<file path="src/rtl/mem_arbiter.sv">
// Shares one RAM port between the bus controller data channel and two icache
// fetch ports. Data has priority, and a saturating counter forces a fetch
// after STARVE_LIMIT back-to-back data grants while any fetch is waiting.
module mem_arbiter #(
  parameter int STARVE_LIMIT = 4
) (
  input  logic             CLK,
  input  logic             nRST,
  // bus controller side
  input  logic             bus_dREN,
  input  logic             bus_dWEN,
  input  logic [31:0]      bus_daddr,
  input  logic [31:0]      bus_dstore,
  output logic [31:0]      bus_dload,
  output logic             bus_dwait,
  // icache side
  input  logic [1:0]       iREN,
  input  logic [1:0][31:0] iaddr,
  output logic [31:0]      iload,
  output logic [1:0]       iwait,
  // RAM side
  output logic             ramREN,
  output logic             ramWEN,
  output logic [31:0]      ramaddr,
  output logic [31:0]      ramstore,
  input  logic [31:0]      ramload,
  input  logic [1:0]       ramstate,
  // debug visibility of the arbitration state
  output logic [1:0]       dbg_state_o,
  output logic             dbg_rr_o,
  output logic [2:0]       dbg_scnt_o
);

  typedef enum logic [1:0] {
    IDLE   = 2'd0,
    DATA   = 2'd1,
    INSTR0 = 2'd2,
    INSTR1 = 2'd3
  } state_t;

  localparam logic [1:0] RAM_ACCESS = 2'd2;
  localparam logic [2:0] LIMIT = (STARVE_LIMIT > 7) ? 3'd7 : 3'(STARVE_LIMIT);

  state_t     state_q, state_d;
  logic       rr_q, rr_d;
  logic [2:0] scnt_q, scnt_d;

  logic   d_req;
  logic   i_any;
  logic   ram_done;
  logic   gnt_idx;
  state_t i_pick;

  assign d_req    = bus_dREN | bus_dWEN;
  assign i_any    = |iREN;
  assign ram_done = (ramstate == RAM_ACCESS);
  assign gnt_idx  = (state_q == INSTR1);
  assign i_pick   = ((iREN == 2'b10) || ((iREN == 2'b11) && rr_q)) ? INSTR1 : INSTR0;

  // Handshake: a requester holds its request until its wait goes low for one
  // cycle; dropping the request early aborts the access with no wait pulse.
  // Strobes follow the request combinationally so an abort is seen at once.
  always_comb begin
    state_d   = state_q;
    rr_d      = rr_q;
    scnt_d    = scnt_q;
    ramREN    = 1'b0;
    ramWEN    = 1'b0;
    ramaddr   = '0;
    ramstore  = '0;
    bus_dload = '0;
    iload     = '0;
    bus_dwait = 1'b1;
    iwait     = 2'b11;

    case (state_q)
      IDLE: begin
        if ((scnt_q == LIMIT) && i_any) begin
          state_d = i_pick;
        end else if (d_req) begin
          state_d = DATA;
        end else if (i_any) begin
          state_d = i_pick;
        end
      end

      DATA: begin
        if (!d_req) begin
          state_d = IDLE;
        end else begin
          ramaddr   = bus_daddr;
          bus_dload = ramload;
          if (bus_dWEN) begin
            ramWEN   = 1'b1;
            ramstore = bus_dstore;
          end else begin
            ramREN = 1'b1;
          end
          if (ram_done) begin
            bus_dwait = 1'b0;
            state_d   = IDLE;
            if (i_any) begin
              scnt_d = (scnt_q >= LIMIT) ? LIMIT : scnt_q + 3'd1;
            end else begin
              scnt_d = '0;
            end
          end
        end
      end

      INSTR0, INSTR1: begin
        if (!iREN[gnt_idx]) begin
          state_d = IDLE;
        end else begin
          ramREN  = 1'b1;
          ramaddr = iaddr[gnt_idx];
          iload   = ramload;
          if (ram_done) begin
            iwait[gnt_idx] = 1'b0;
            rr_d           = ~gnt_idx;
            scnt_d         = '0;
            state_d        = IDLE;
          end
        end
      end

      default: state_d = IDLE;
    endcase
  end

  always_ff @(posedge CLK or negedge nRST) begin
    if (!nRST) begin
      state_q <= IDLE;
      rr_q    <= 1'b0;
      scnt_q  <= '0;
    end else begin
      state_q <= state_d;
      rr_q    <= rr_d;
      scnt_q  <= scnt_d;
    end
  end

  assign dbg_state_o = state_q;
  assign dbg_rr_o    = rr_q;
  assign dbg_scnt_o  = scnt_q;

endmodule

</file>
<file path="config.mk">
export PLATFORM = ihp-sg13g2
export DESIGN_NAME = mem_arbiter
export DESIGN_NICKNAME = d
export VERILOG_FILES = /design/src/rtl/mem_arbiter.sv
export SDC_FILE = /design/constraint.sdc
export NUM_CORES = 1
export LEC_CHECK = 0
export BUFFER_PORTS_ARGS = -buffer_cell sg13g2_buf_2
export CORE_ASPECT_RATIO = 0.7
export CORE_MARGIN = 25
export CORE_UTILIZATION = 30
export DETAILED_ROUTE_END_ITERATION = 8
export GPL_TIMING_DRIVEN = 0
export PLACE_DENSITY_LB_ADDON = 0.08
export REMOVE_ABC_BUFFERS = 1
export SYNTH_ARGS = -nofsm -noshare
export SYNTH_HDL_FRONTEND = slang
export SYNTH_SLANG_ARGS = --single-unit
</file>
<file path="constraint.sdc">
create_clock -name CLK -period 1 [get_ports CLK]
set_clock_uncertainty 0.15 [all_clocks]
set_input_delay 0.1 -clock CLK [delete_from_list [all_inputs] [get_ports CLK]]
set_output_delay 0.1 -clock CLK [all_outputs]
set_load 0.03 [all_outputs]
</file>
* Word-level counts from Yosys, hierarchy flattened
Cells that the tools add are included.
** Cells by class
- Equality and inequality tests :: 12
- Bitwise logic cells :: 3
- Add/sub/neg operators :: 1
- Mux-type cells :: 44
- Order comparisons :: 3
- Reduce and logical (&&, ||, !) cells :: 10
** Operators with widths (count)
- two-way mux 32 bit :: 11
- one-hot mux 32 bit (2 select lines) :: 1
- two-way mux 2 bit :: 9
- two-way mux 3 bit :: 6
- two-way mux 1 bit :: 13
- == test 2 bit, second input constant :: 5
- inequality test 2 bit, second input constant :: 4
- one-hot mux 2 bit (3 select lines) :: 1
- one-hot mux 3 bit (2 select lines) :: 1
- AND reduction 5 bit :: 1
- inequality test 4 bit, second input constant :: 1
- OR reduction 2 bit :: 2
- adder 3 x 1 -> 3 bit, second input constant :: 1
- == test 3 bit, second input constant :: 1
- >= comparator 3 bit, second input constant :: 1
- logical AND 1 bit :: 3
- AND reduction 3 bit :: 1
- == test 2 x 1 -> 1 bit, second input constant :: 1
- logical NOT 2 bit :: 1
- < comparator 1 x 2 -> 1 bit, second input constant :: 1
- NOT 2 bit :: 1
- one-hot mux 1 bit (2 select lines) :: 1
- nonzero test 2 bit :: 1
- demux 1 bit (select 1 bit) :: 1
- other kinds (4) :: 4
** Storage, ports and cells
- Word-level logic and storage cells :: 76
- Flip-flop bits (word level) :: 6

* Logic depth before layout (Yosys ltp)
Gate-level depths: netlist (run 1).
- Depth in word-level cells :: 9
- Mapped depth :: 8
- Gate-level depth less buffers :: 4

* Worst setup path after synthesis (run 1)
No wires, ideal clock.
- Path type :: flip-flop to output port
- From :: register state_q[0], in the netlist dbg_state_o[0]
- To :: output ramaddr[15]
- Path buffers :: 4
- Data required time :: 750 ps
- Stages on the path, launching flop included :: 9
- Arrival :: 1024 ps
- Setup slack :: -274 ps
- Path through :: dfrbpq_1 > buf_8 > mux2_1 > and2_1 > buf_4 > buf_16 > buf_16 > a22oi_1 > inv_1
** Between the ends
- Word-level cells in the longest chain between the ends :: 5
- Elaborated cells between the ends (all ways) :: 10
** RTL lines
- from (decl) :: line 44 : state_t state_q, state_d;
- from (signal assigned) :: line 137 : state_q <= state_d;
- == test 2 bit :: line 57, 76
- two-way mux 32 bit (implied by the code) / two-way mux 1 bit (equally long branches) (2 in a row) :: line 116, 112
- two-way mux 32 bit :: line 112 : if (!iREN[gnt_idx]) begin
- one-hot mux 32 bit (2 select lines) (*) :: line 76 : case (state_q)
- to (decl) :: line 24 : output logic [31:0] ramaddr,
Mark *: on every way between the ends. The rest lies on a longest branch, timed or not. The select of a mux whose other input is x is not followed.

* Final worst setup path (run 1)
- From :: register state_q[1], in the netlist dbg_state_o[1]
- To :: output bus_dload[2]
** Between the ends
- Word-level cells in the longest chain between the ends :: 2
** RTL lines
- == test 2 x 1 -> 1 bit :: line 76
- two-way mux 32 bit :: line 76
- to (decl) :: line 14 : output logic [31:0] bus_dload,
Every way passes these cells.

==> run summary, run 1 <==
leading post-synthesis cells by cell area: and2_1 (28%), mux2_1 (19%), a22oi_1 (11%)
H-tree levels: 1
Yosys top cell by area: and2_1
die area: 23,800 sq um
Worst Tran Pin Value: 0.280 ns
post-synthesis cell type count: 28
Placer Congestion: 0.695
max-fanout violation count: 0
CORE AREA: 10,300 sq um
Reg power frac: 0.062
io pins: 307
Fmax: 674 MHz
Mapped Cells: 275
CP Capture Type: output port
RSZ-0062 raised after global routing: yes
TritonCTS Buffers: 3
Max clock buf depth: 2
syn_area_per_cell: 11.8 sq um
worst-skew pair later-pin latency: 0.16 ns
Pleak: 255 nW
diode count: 0
Pre-antenna DRT Iters: 4
violated checks: setup timing
period utilization: 1.48
final setup fails: 139
Seq/Total Area, Yosys: 0.0908
VDD IR-drop max: 16.1 mV
Clock Power Share: 0.020
dpl cell area: 5820 sq um
PortBufs: 306
post-route ant nets: 0
P_int: 4.96 mW
Worst R2R Start: dbg_state_o[1]
GRT Util Overall: 0.119
tap cells: 0
clk sinks: 6
Die X: 174 um
most common cell after layout, fill and taps aside: buf_2
final net count: 797
HPWL Detailed: 17,900 um
area growth from synthesis to layout: 174%
r2r setup slk: -0.40 ns
most frequent cells in the layout: buf_2 (194), buf_8 (110), and2_1 (78), inv_1 (35), buf_4 (35)
vias in the first global route: 3,294
Psw: 3.52 mW
Congestion Overflow GR: 0
# rows: 22
post-layout min period: 1.48 ns
DR WL/cell: 42.0 um
pin count of the biggest net entering global routing: 9
clock slew at reported path FFs: 0.03 ns
first-pass GRT wire length: 30,900 um
fin area: 8870 sq um
critical path type: flop to output port
Vias: 3,609
Mapped Area: 3240 sq um
Startpoint Class: flop
max-cap viol count: 0
initial antenna violation count: 0
initial DRC count: 345
clk root buf: buf_4
number of remaining DRC errors: 0
Worst slew margin: 0.889
Reg2Reg Depth: 11
Avg Vias per Cell: 5.76
Yosys warnings: 1
Max Slew Vio Count: 0
placed cells: 591
Seq cells post-synth: 6
outcome: finished, violations left
PD cells: 956 nW/um^2
Die H: 137 um
Filler cells: 298
Synth top area share: 0.283
switch share: 0.416
Final Hold Vio Count: 0
Worst EP required: 0.75 ns
share of cells above drive strength 1: 0.635
CTS tree: done
final worst setup slack: -0.484 ns
Post-Route WL: 26,300 um
starting density of the core: 0.316
utilization after layout: 0.865
final std cells w/o fill: 627
WP data arrival: 1.23 ns
Crit Path Max Fanout: 8
Hold WC Path Type: input pin to async pin
Reg-to-Reg End: dbg_scnt_o[0]
Combinational Power Share: 0.918
## synthesized netlist by cell type, drive strengths merged
| cell type | count |
|---|---|
| a221oi | 2 |
| nand4 | 1 |
| buf | 24 |
| o21ai | 5 |
| nand2 | 4 |
| dfrbpq | 6 |
| or4 | 1 |
| a21oi | 3 |
| nand2b | 3 |
| mux2 | 34 |
| a21o | 4 |
| or3 | 1 |
| or2 | 1 |
| nor2 | 6 |
| nand3b | 1 |
| and2 | 101 |
| nor2b | 4 |
| nand3 | 2 |
| a22oi | 33 |
| inv | 36 |
| nor4 | 2 |
| nor3 | 1 |
## what timing repair did
action / in CTS / in global routing
setup buffers: 23 / 16
pin swaps: 72 / 27
hold buffers: 0 / 0
gates resized for setup: 290 / 88
setup endpoints to repair: 138 / 139
## worst max-delay path: stages (launching register included)
cell,delay (ns)
dfrbpq_2,0.19
buf_8,0.08
nor2b_2,0.05
nor2b_2,0.17
buf_8,0.13
buf_16,0.08
buf_16,0.07
buf_16,0.07
and2_1,0.12
buf_8,0.11
## worst max-delay path by stage
stage | startpoint | to | slack (ns) | cells past startpoint
after floorplan | dbg_state_o[0] | bus_dwait | -0.81 | 3
after global placement | dbg_state_o[0] | ramaddr[26] | -1.17 | 5
after detailed placement | dbg_state_o[0] | ramaddr[21] | -0.91 | 10
after CTS | dbg_state_o[0] | ramaddr[21] | -0.44 | 9
after global routing | dbg_state_o[1] | bus_dload[2] | -0.56 | 9
final | dbg_state_o[1] | bus_dload[2] | -0.48 | 9
## logic make-up (layout without fill, tap and decap cells)
| logic type | Yosys count | in the layout | synth area share |
|---|---|---|---|
| DFF | 6 | 6 | 0.0908 |
| and+or+nand+nor | 128 | 128 | 0.362 |
| buffers and inverters | 60 | 412 | 0.197 |
| muxes | 34 | 34 | 0.191 |
| AOI/OAI and AO/OA | 47 | 47 | 0.159 |
## final cells by class
cell class / count / area, sq um / share of cell area
repair buffers: 373 / 5960 / 0.672
inverters: 36 / 198 / 0.0223
flip-flops and latches: 6 / 298 / 0.0335
clock buffers: 3 / 43.5 / 0.00491
multi-input cells: 209 / 2370 / 0.267
## metrics by stage
stage	hold WS, ns	total power, mW	TNS (ns)	setup WS [ns]
after floorplan	0.0470	3.04	-83.91	-0.809
after global placement	0.150	4.62	-122.56	-1.17
after detailed placement	0.152	4.76	-66.36	-0.908
after CTS	0.0274	7.52	-46.97	-0.435
after global routing	0.0261	8.78	-59.95	-0.556
final	0.0240	8.48	-51.21	-0.484
## flip-flops by register name, summed over array words and instances (netlist names)
name         cells
dbg_state_o      2
dbg_rr_o         1
dbg_scnt_o       3
## power by group through the flow
stage	clock, mW	combinational, mW	sequential [mW]
4_1_cts	0.166	6.83	0.526
6_report	0.167	7.79	0.530
3_5_place_dp	0	4.25	0.514
3_3_place_gp	0	4.05	0.567
5_1_grt	0.184	8.05	0.541
2_1_floorplan	0	2.42	0.614
## metal layers
metal | GRT usage | wire [um] | part of all wire
Metal2 | 0.291 | 13500 | 0.51
Metal3 | 0.194 | 11500 | 0.44
Metal4 | 0.00329 | 1310 | 0.050
Metal5 | 0 | 43 | 0.0016
(Power assumes the default switching activity.)
==> run 2: changes to the inputs <==
--- a/config.mk
+++ b/config.mk
@@ -16,3 +16,4 @@
 export SYNTH_ARGS = -nofsm -noshare
 export SYNTH_HDL_FRONTEND = slang
 export SYNTH_SLANG_ARGS = --single-unit
+export TNS_END_PERCENT = 30
==> constraint.sdc (replaced) <==
create_clock -name CLK -period 1.28 [get_ports CLK]
set_clock_uncertainty 0.15 [all_clocks]
set_input_delay 0.128 -clock CLK [delete_from_list [all_inputs] [get_ports CLK]]
set_output_delay 0.128 -clock CLK [all_outputs]
set_load 0.03 [all_outputs]
==> run 2 against run 1 <==
Net effect: combinational power fell by 34%; the run still ends with setup timing unresolved; final cell count down 1.9%; clock-buffer cell count stayed put; core utilization down 11 points; largest power group unchanged; sequential power down 22%.
==> run summary, run 2 (synthesis results as in run 1) <==
tap cells: 0 (unchanged)
CP Capture Type: output port
WP data arrival: 1.21 ns (-0.02 ns)
initial antenna violation count: 0 (unchanged)
Placer Congestion: 0.695 (unchanged)
final worst setup slack: -0.207 ns (+0.277 ns)
Pleak: 270 nW (+5.9%)
max-fanout violation count: 0 (unchanged)
fin area: 7780 sq um (-12%)
most common cell after layout, fill and taps aside: buf_2
Startpoint Class: flop
first-pass GRT wire length: 28,900 um (-6.5%)
HPWL Detailed: 17,900 um (unchanged)
H-tree levels: 1 (unchanged)
CTS tree: done
post-route ant nets: 0 (unchanged)
Pre-antenna DRT Iters: 4 (unchanged)
Max Slew Vio Count: 0 (unchanged)
crit-path cells: nor2b_2 -> nor2b_2 -> buf_8 -> buf_16 -> buf_16 -> buf_16 -> and2_1 -> buf_8
CORE AREA: 10,300 sq um (unchanged)
Die X: 174 um (unchanged)
Final Hold Vio Count: 0 (unchanged)
RSZ-0062 raised after global routing: yes
Fmax: 673 MHz
max-cap viol count: 0 (unchanged)
clk root buf: buf_4
Die H: 137 um (unchanged)
number of remaining DRC errors: 0 (unchanged)
Crit Path Max Fanout: 8 (unchanged)
final setup fails: 112 (-19%)
Post-Route WL: 23,000 um (-13%)
Hold WC Path Type: input pin to async pin
starting density of the core: 0.316 (unchanged)
vias in the first global route: 3,103 (-5.8%)
Max clock buf depth: 2 (unchanged)
Avg Vias per Cell: 5.32 (-7.7%)
worst-skew pair later-pin latency: 0.16 ns (about the same)
dpl cell area: 5820 sq um (unchanged)
PD cells: 729 nW/um^2 (-24%)
share of cells above drive strength 1: 0.590 (-0.0445)
VDD IR-drop max: 11.2 mV (-30%)
setup_tns: -13.72 ns (+37.49 ns)
critical path type: flop to output port
PortBufs: 306 (unchanged)
io pins: 307 (unchanged)
initial DRC count: 299 (-13%)
violated checks: setup timing
die area: 23,800 sq um (unchanged)
outcome: finished, violations left
most frequent cells in the layout: buf_2 (215), and2_1 (96), buf_8 (67), buf_4 (58), inv_1 (36)
Reg2Reg Depth: 7 (-4)
Congestion Overflow GR: 0 (unchanged)
period utilization: 1.16
Largest register FFs: 3 (unchanged)
TritonCTS Buffers: 3 (unchanged)
Worst Tran Pin Value: 0.245 ns (-0.0350 ns)
# rows: 22 (unchanged)
area growth from synthesis to layout: 140%
Most common cell on crit path: buf_16
DR WL/cell: 37.3 um (-11%)
Filler cells: 455 (+53%)
Vias: 3,269 (-9.4%)
Critical Path Max Stage Delay: 0.20 ns (about the same)
final net count: 785 (-1.5%)
CP max-delay cell: dfrbpq_2
Worst EP required: 1.00 ns (+0.25 ns)
pin count of the biggest net entering global routing: 9 (unchanged)
clk sinks: 6 (unchanged)
post-layout min period: 1.49 ns
diode count: 0 (unchanged)
Worst slew margin: 0.902 (+0.0140)
GRT Util Overall: 0.112 (-0.00783)
clock slew at reported path FFs: 0.03 ns (about the same)
-- run 2: changes by cell type in the layout (fill, tap and decap cells not counted), sizes merged --
cell  before  now
buf      376  364
-- run 2: critical path, delay by kind of cell, from the launching register on --
| family | cells | cell delay, ns |
|---|---|---|
| buffers and inverters | 5 | 0.44 |
| AND/OR/NAND/NOR | 3 | 0.40 |
| flip-flops | 1 | 0.20 |
-- run 2: worst paths after layout --
path,from,endpoint,slack [ns]
max in group asynchronous,nRST,dbg_rr_o,0.91
setup reg to reg,dbg_state_o[1],dbg_scnt_o[0],-0.03
hold reg to reg,dbg_rr_o,dbg_rr_o,0.16
setup / recovery,dbg_state_o[0],bus_dload[19],-0.21
hold / removal,nRST,dbg_state_o[1],0.05
min in group CLK,iREN[1],dbg_rr_o,0.10
-- run 2: layout make-up --
class / count / area [sq um] / area share
multi-input cells: 209 / 2320 / 0.298
clock buffers: 3 / 43.5 / 0.00560
repair buffers: 361 / 4920 / 0.633
flip-flops and latches: 6 / 298 / 0.0383
inverters: 36 / 196 / 0.0252
-- run 2: stage by stage --
step | hold slack, ns | utilization | power [mW] | instances | setup slack [ns]
2_1_floorplan | 0.0750 | - | 2.37 | 251 | -0.557
3_3_place_gp | 0.150 | 0.543 | 3.61 | 557 | -0.919
3_5_place_dp | 0.152 | 0.567 | 3.72 | 591 | -0.656
4_1_cts | 0.0554 | 0.729 | 5.39 | 613 | -0.183
5_1_grt | 0.0523 | 0.758 | 5.93 | 615 | -0.269
6_report | 0.0494 | 0.758 | 5.67 | 615 | -0.207
-- run 2: repair_timing --
item	4_1_cts	5_1_grt
gates resized for setup	211	45
endpoints found under the setup margin	131	128
setup buffers	21	2
endpoints found under the hold margin	0	0
pin swaps	44	15
hold buffers	0	0
-- run 2: per-layer routing --
metal   vias to the layer above  wire (um)  global-route usage  share of wire
Metal4                        2        691             0.00183          0.030
Metal1                     1599          -                   -              -
Metal5                        -          4                   0        0.00017
Metal2                     1578      12000               0.276           0.52
Metal3                       90      10200               0.179           0.45
-- run 2: power breakdown --
part,switching [mW],total [mW],internal [mW]
clock network,0.0421,0.127,0.0852
logic,2.37,5.13,2.75
registers,0.0594,0.412,0.353
==> run 3: changes to the inputs <==
--- a/config.mk
+++ b/config.mk
@@ -8,7 +8,7 @@
 export BUFFER_PORTS_ARGS = -buffer_cell sg13g2_buf_2
 export CORE_ASPECT_RATIO = 0.7
 export CORE_MARGIN = 25
-export CORE_UTILIZATION = 30
+export CORE_UTILIZATION = 25
 export DETAILED_ROUTE_END_ITERATION = 8
 export GPL_TIMING_DRIVEN = 0
 export PLACE_DENSITY_LB_ADDON = 0.08
==> run 3 against run 2 <==
Net effect: the flow still finishes with violations (setup timing); core utilization fell by 9.9 points; via count grew 0.80%; wire length up 4.1%; cell area up 4.1%; die area is 13% higher; non-clock buffer count shrank 4; clock-buffer cell count unchanged; final cell count decreased by 0.65%; critical endpoint is now iload[27]; largest power group unchanged; highest routed layer is now Metal4.
==> run summary, run 3 (synthesis results as in run 1) <==
WP data arrival: 1.20 ns (about the same)
die area: 27,000 sq um (+13%)
H-tree levels: 1 (unchanged)
most frequent cells in the layout: buf_2 (188), buf_8 (91), and2_1 (76), buf_4 (63), inv_1 (35)
io pins: 307 (unchanged)
post-route ant nets: 0 (unchanged)
Crit Path Max Fanout: 8 (unchanged)
setup_tns: -11.52 ns (+2.20 ns)
violated checks: setup timing
first-pass GRT wire length: 30,500 um (+5.5%)
initial antenna violation count: 0 (unchanged)
Worst EP required: 1.00 ns (about the same)
Filler cells: 577 (+27%)
Hold WC Path Type: input pin to async pin
P_int: 3.21 mW (+0.69%)
period utilization: 1.15 (-0.00759)
diode count: 0 (unchanged)
number of remaining DRC errors: 0 (unchanged)
most common cell after layout, fill and taps aside: buf_2
CP max-delay cell: dfrbpq_2
area growth from synthesis to layout: 150%
placed cells: 593 (+0.34%)
Startpoint Class: flop
final net count: 781 (-0.51%)
Most common cell on crit path: buf_8
Vias: 3,295 (+0.80%)
Psw: 2.49 mW (+0.71%)
vias in the first global route: 3,333 (+7.4%)
final worst setup slack: -0.197 ns (+0.00972 ns)
Max Slew Vio Count: 0 (unchanged)
Avg Vias per Cell: 5.39 (+1.5%)
final std cells w/o fill: 611 (-0.65%)
Pre-antenna DRT Iters: 4 (unchanged)
RSZ-0062 raised after global routing: yes
final setup fails: 96 (-14%)
max-fanout violation count: 0 (unchanged)
outcome: finished, violations left
Max clock buf depth: 2 (unchanged)
initial DRC count: 314 (+5.0%)
Combinational Power Share: 0.905 (about the same)
crit-path cells: buf_8 -> mux2_1 -> and2_2 -> buf_8 -> buf_4 -> buf_8 -> and2_1 -> buf_4
Reg2Reg Depth: 5 (-2)
DR WL/cell: 39.1 um (+4.8%)
CORE AREA: 12,300 sq um (+20%)
GRT Util Overall: 0.106 (-0.00604)
Reg-to-Reg End: dbg_scnt_o[0]
total power: 5.71 mW (+0.70%)
starting density of the core: 0.264 (-0.0519)
clock slew at reported path FFs: 0.03 ns (about the same)
Worst slew margin: 0.906 (+0.00342)
Reg power frac: 0.072 (about the same)
PortBufs: 306 (unchanged)
Placer Congestion: 0.723 (+4.0%)
delay-heaviest family, CP: buffers and inverters
worst-skew pair later-pin latency: 0.16 ns (about the same)
max-cap viol count: 0 (unchanged)
tap cells: 0 (unchanged)
Fmax: 677 MHz (+0.66%)
# rows: 24 (+9.1%)
Post-Route WL: 23,900 um (+4.1%)
Clock Power Share: 0.023 (about the same)
critical path type: flop to output port
pin count of the biggest net entering global routing: 9 (unchanged)
clk sinks: 6 (unchanged)
TritonCTS Buffers: 3 (unchanged)
share of cells above drive strength 1: 0.630 (+0.0399)
Largest register FFs: 3 (unchanged)
Die X: 186 um (+6.8%)
VDD IR-drop max: 7.42 mV (-34%)
Worst Tran Pin Value: 0.236 ns (-0.00858 ns)
Die H: 145 um (+6.1%)
r2r setup slk: 0.05 ns (+0.08 ns)
Congestion Overflow GR: 0 (unchanged)
HPWL Detailed: 18,800 um (+5.1%)
CTS tree: done
Critical Path Max Stage Delay: 0.20 ns (about the same)
Final Hold Vio Count: 0 (unchanged)
PD cells: 705 nW/um^2 (-3.2%)
post-layout min period: 1.48 ns (-0.00972 ns)
clk root buf: buf_4
Critical Path Source: dbg_state_o[0]
CP Capture Type: output port
switch share: 0.437 (about the same)
Pleak: 390 nW (+44%)
Worst R2R Start: dbg_state_o[0]
Buf/Inv on CP: 5 (unchanged)
-- run 3: how the worst max path moves through the flow --
stage                  end  slack [ns]  cells past startpoint
2_1_floorplan    bus_dwait       -0.56                      3
3_3_place_gp   ramaddr[30]       -0.93                      5
3_5_place_dp   ramaddr[17]       -0.69                     10
4_1_cts         ramaddr[7]       -0.20                      9
5_1_grt          iload[28]       -0.27                      8
6_report         iload[27]       -0.20                      8
-- run 3: per-layer routing --
metal / routed length (um) / GRT usage / part of all wire / vias to the layer above
Metal5: 0 / 0 / 0 / -
Metal4: 882 / 0.00391 / 0.037 / 0
Metal3: 10900 / 0.168 / 0.45 / 108
Metal2: 12200 / 0.259 / 0.51 / 1607
Metal1: - / - / - / 1580
-- run 3: metrics by stage --
step | hold WS [ns] | worst slack [ns] | area [sq um] | util
after floorplan | 0.0750 | -0.557 | 2800 | -
after global placement | 0.156 | -0.933 | 5570 | 0.454
after detailed placement | 0.157 | -0.691 | 5830 | 0.475
after CTS | 0.0561 | -0.203 | 7570 | 0.617
after global routing | 0.0654 | -0.269 | 8090 | 0.659
final | 0.0554 | -0.197 | 8090 | 0.659
-- run 3: what timing repair did --
action,CTS,global route
hold buffers,0,0
pin swaps,61,19
setup endpoints to repair,132,133
resized for setup,243,88
setup buffers,11,6
-- run 3: cell type report --
type                            instances  area (sq um)  area share
Multi-Input combinational cell        209          2360       0.291
Inverter                               36           198      0.0244
Clock buffer                            3          43.5     0.00538
Timing Repair Buffer                  357          5200       0.642
Sequential cell                         6           298      0.0368
-- run 3: worst register-to-register path, stage by stage, from the launching register on --
cell and delay [ns]:
dfrbpq_2 0.20, buf_8 0.08, buf_1 0.14, nand3_1 0.25
a21oi_2 0.14, mux2_1 0.17
-- run 3: power groups by stage --
stage	registers (mW)	logic (mW)	clock network, mW
after global placement	0.444	3.18	0
after global routing	0.425	5.41	0.145
after floorplan	0.480	1.89	0
final	0.413	5.17	0.129
after detailed placement	0.401	3.36	0
after CTS	0.410	4.75	0.132
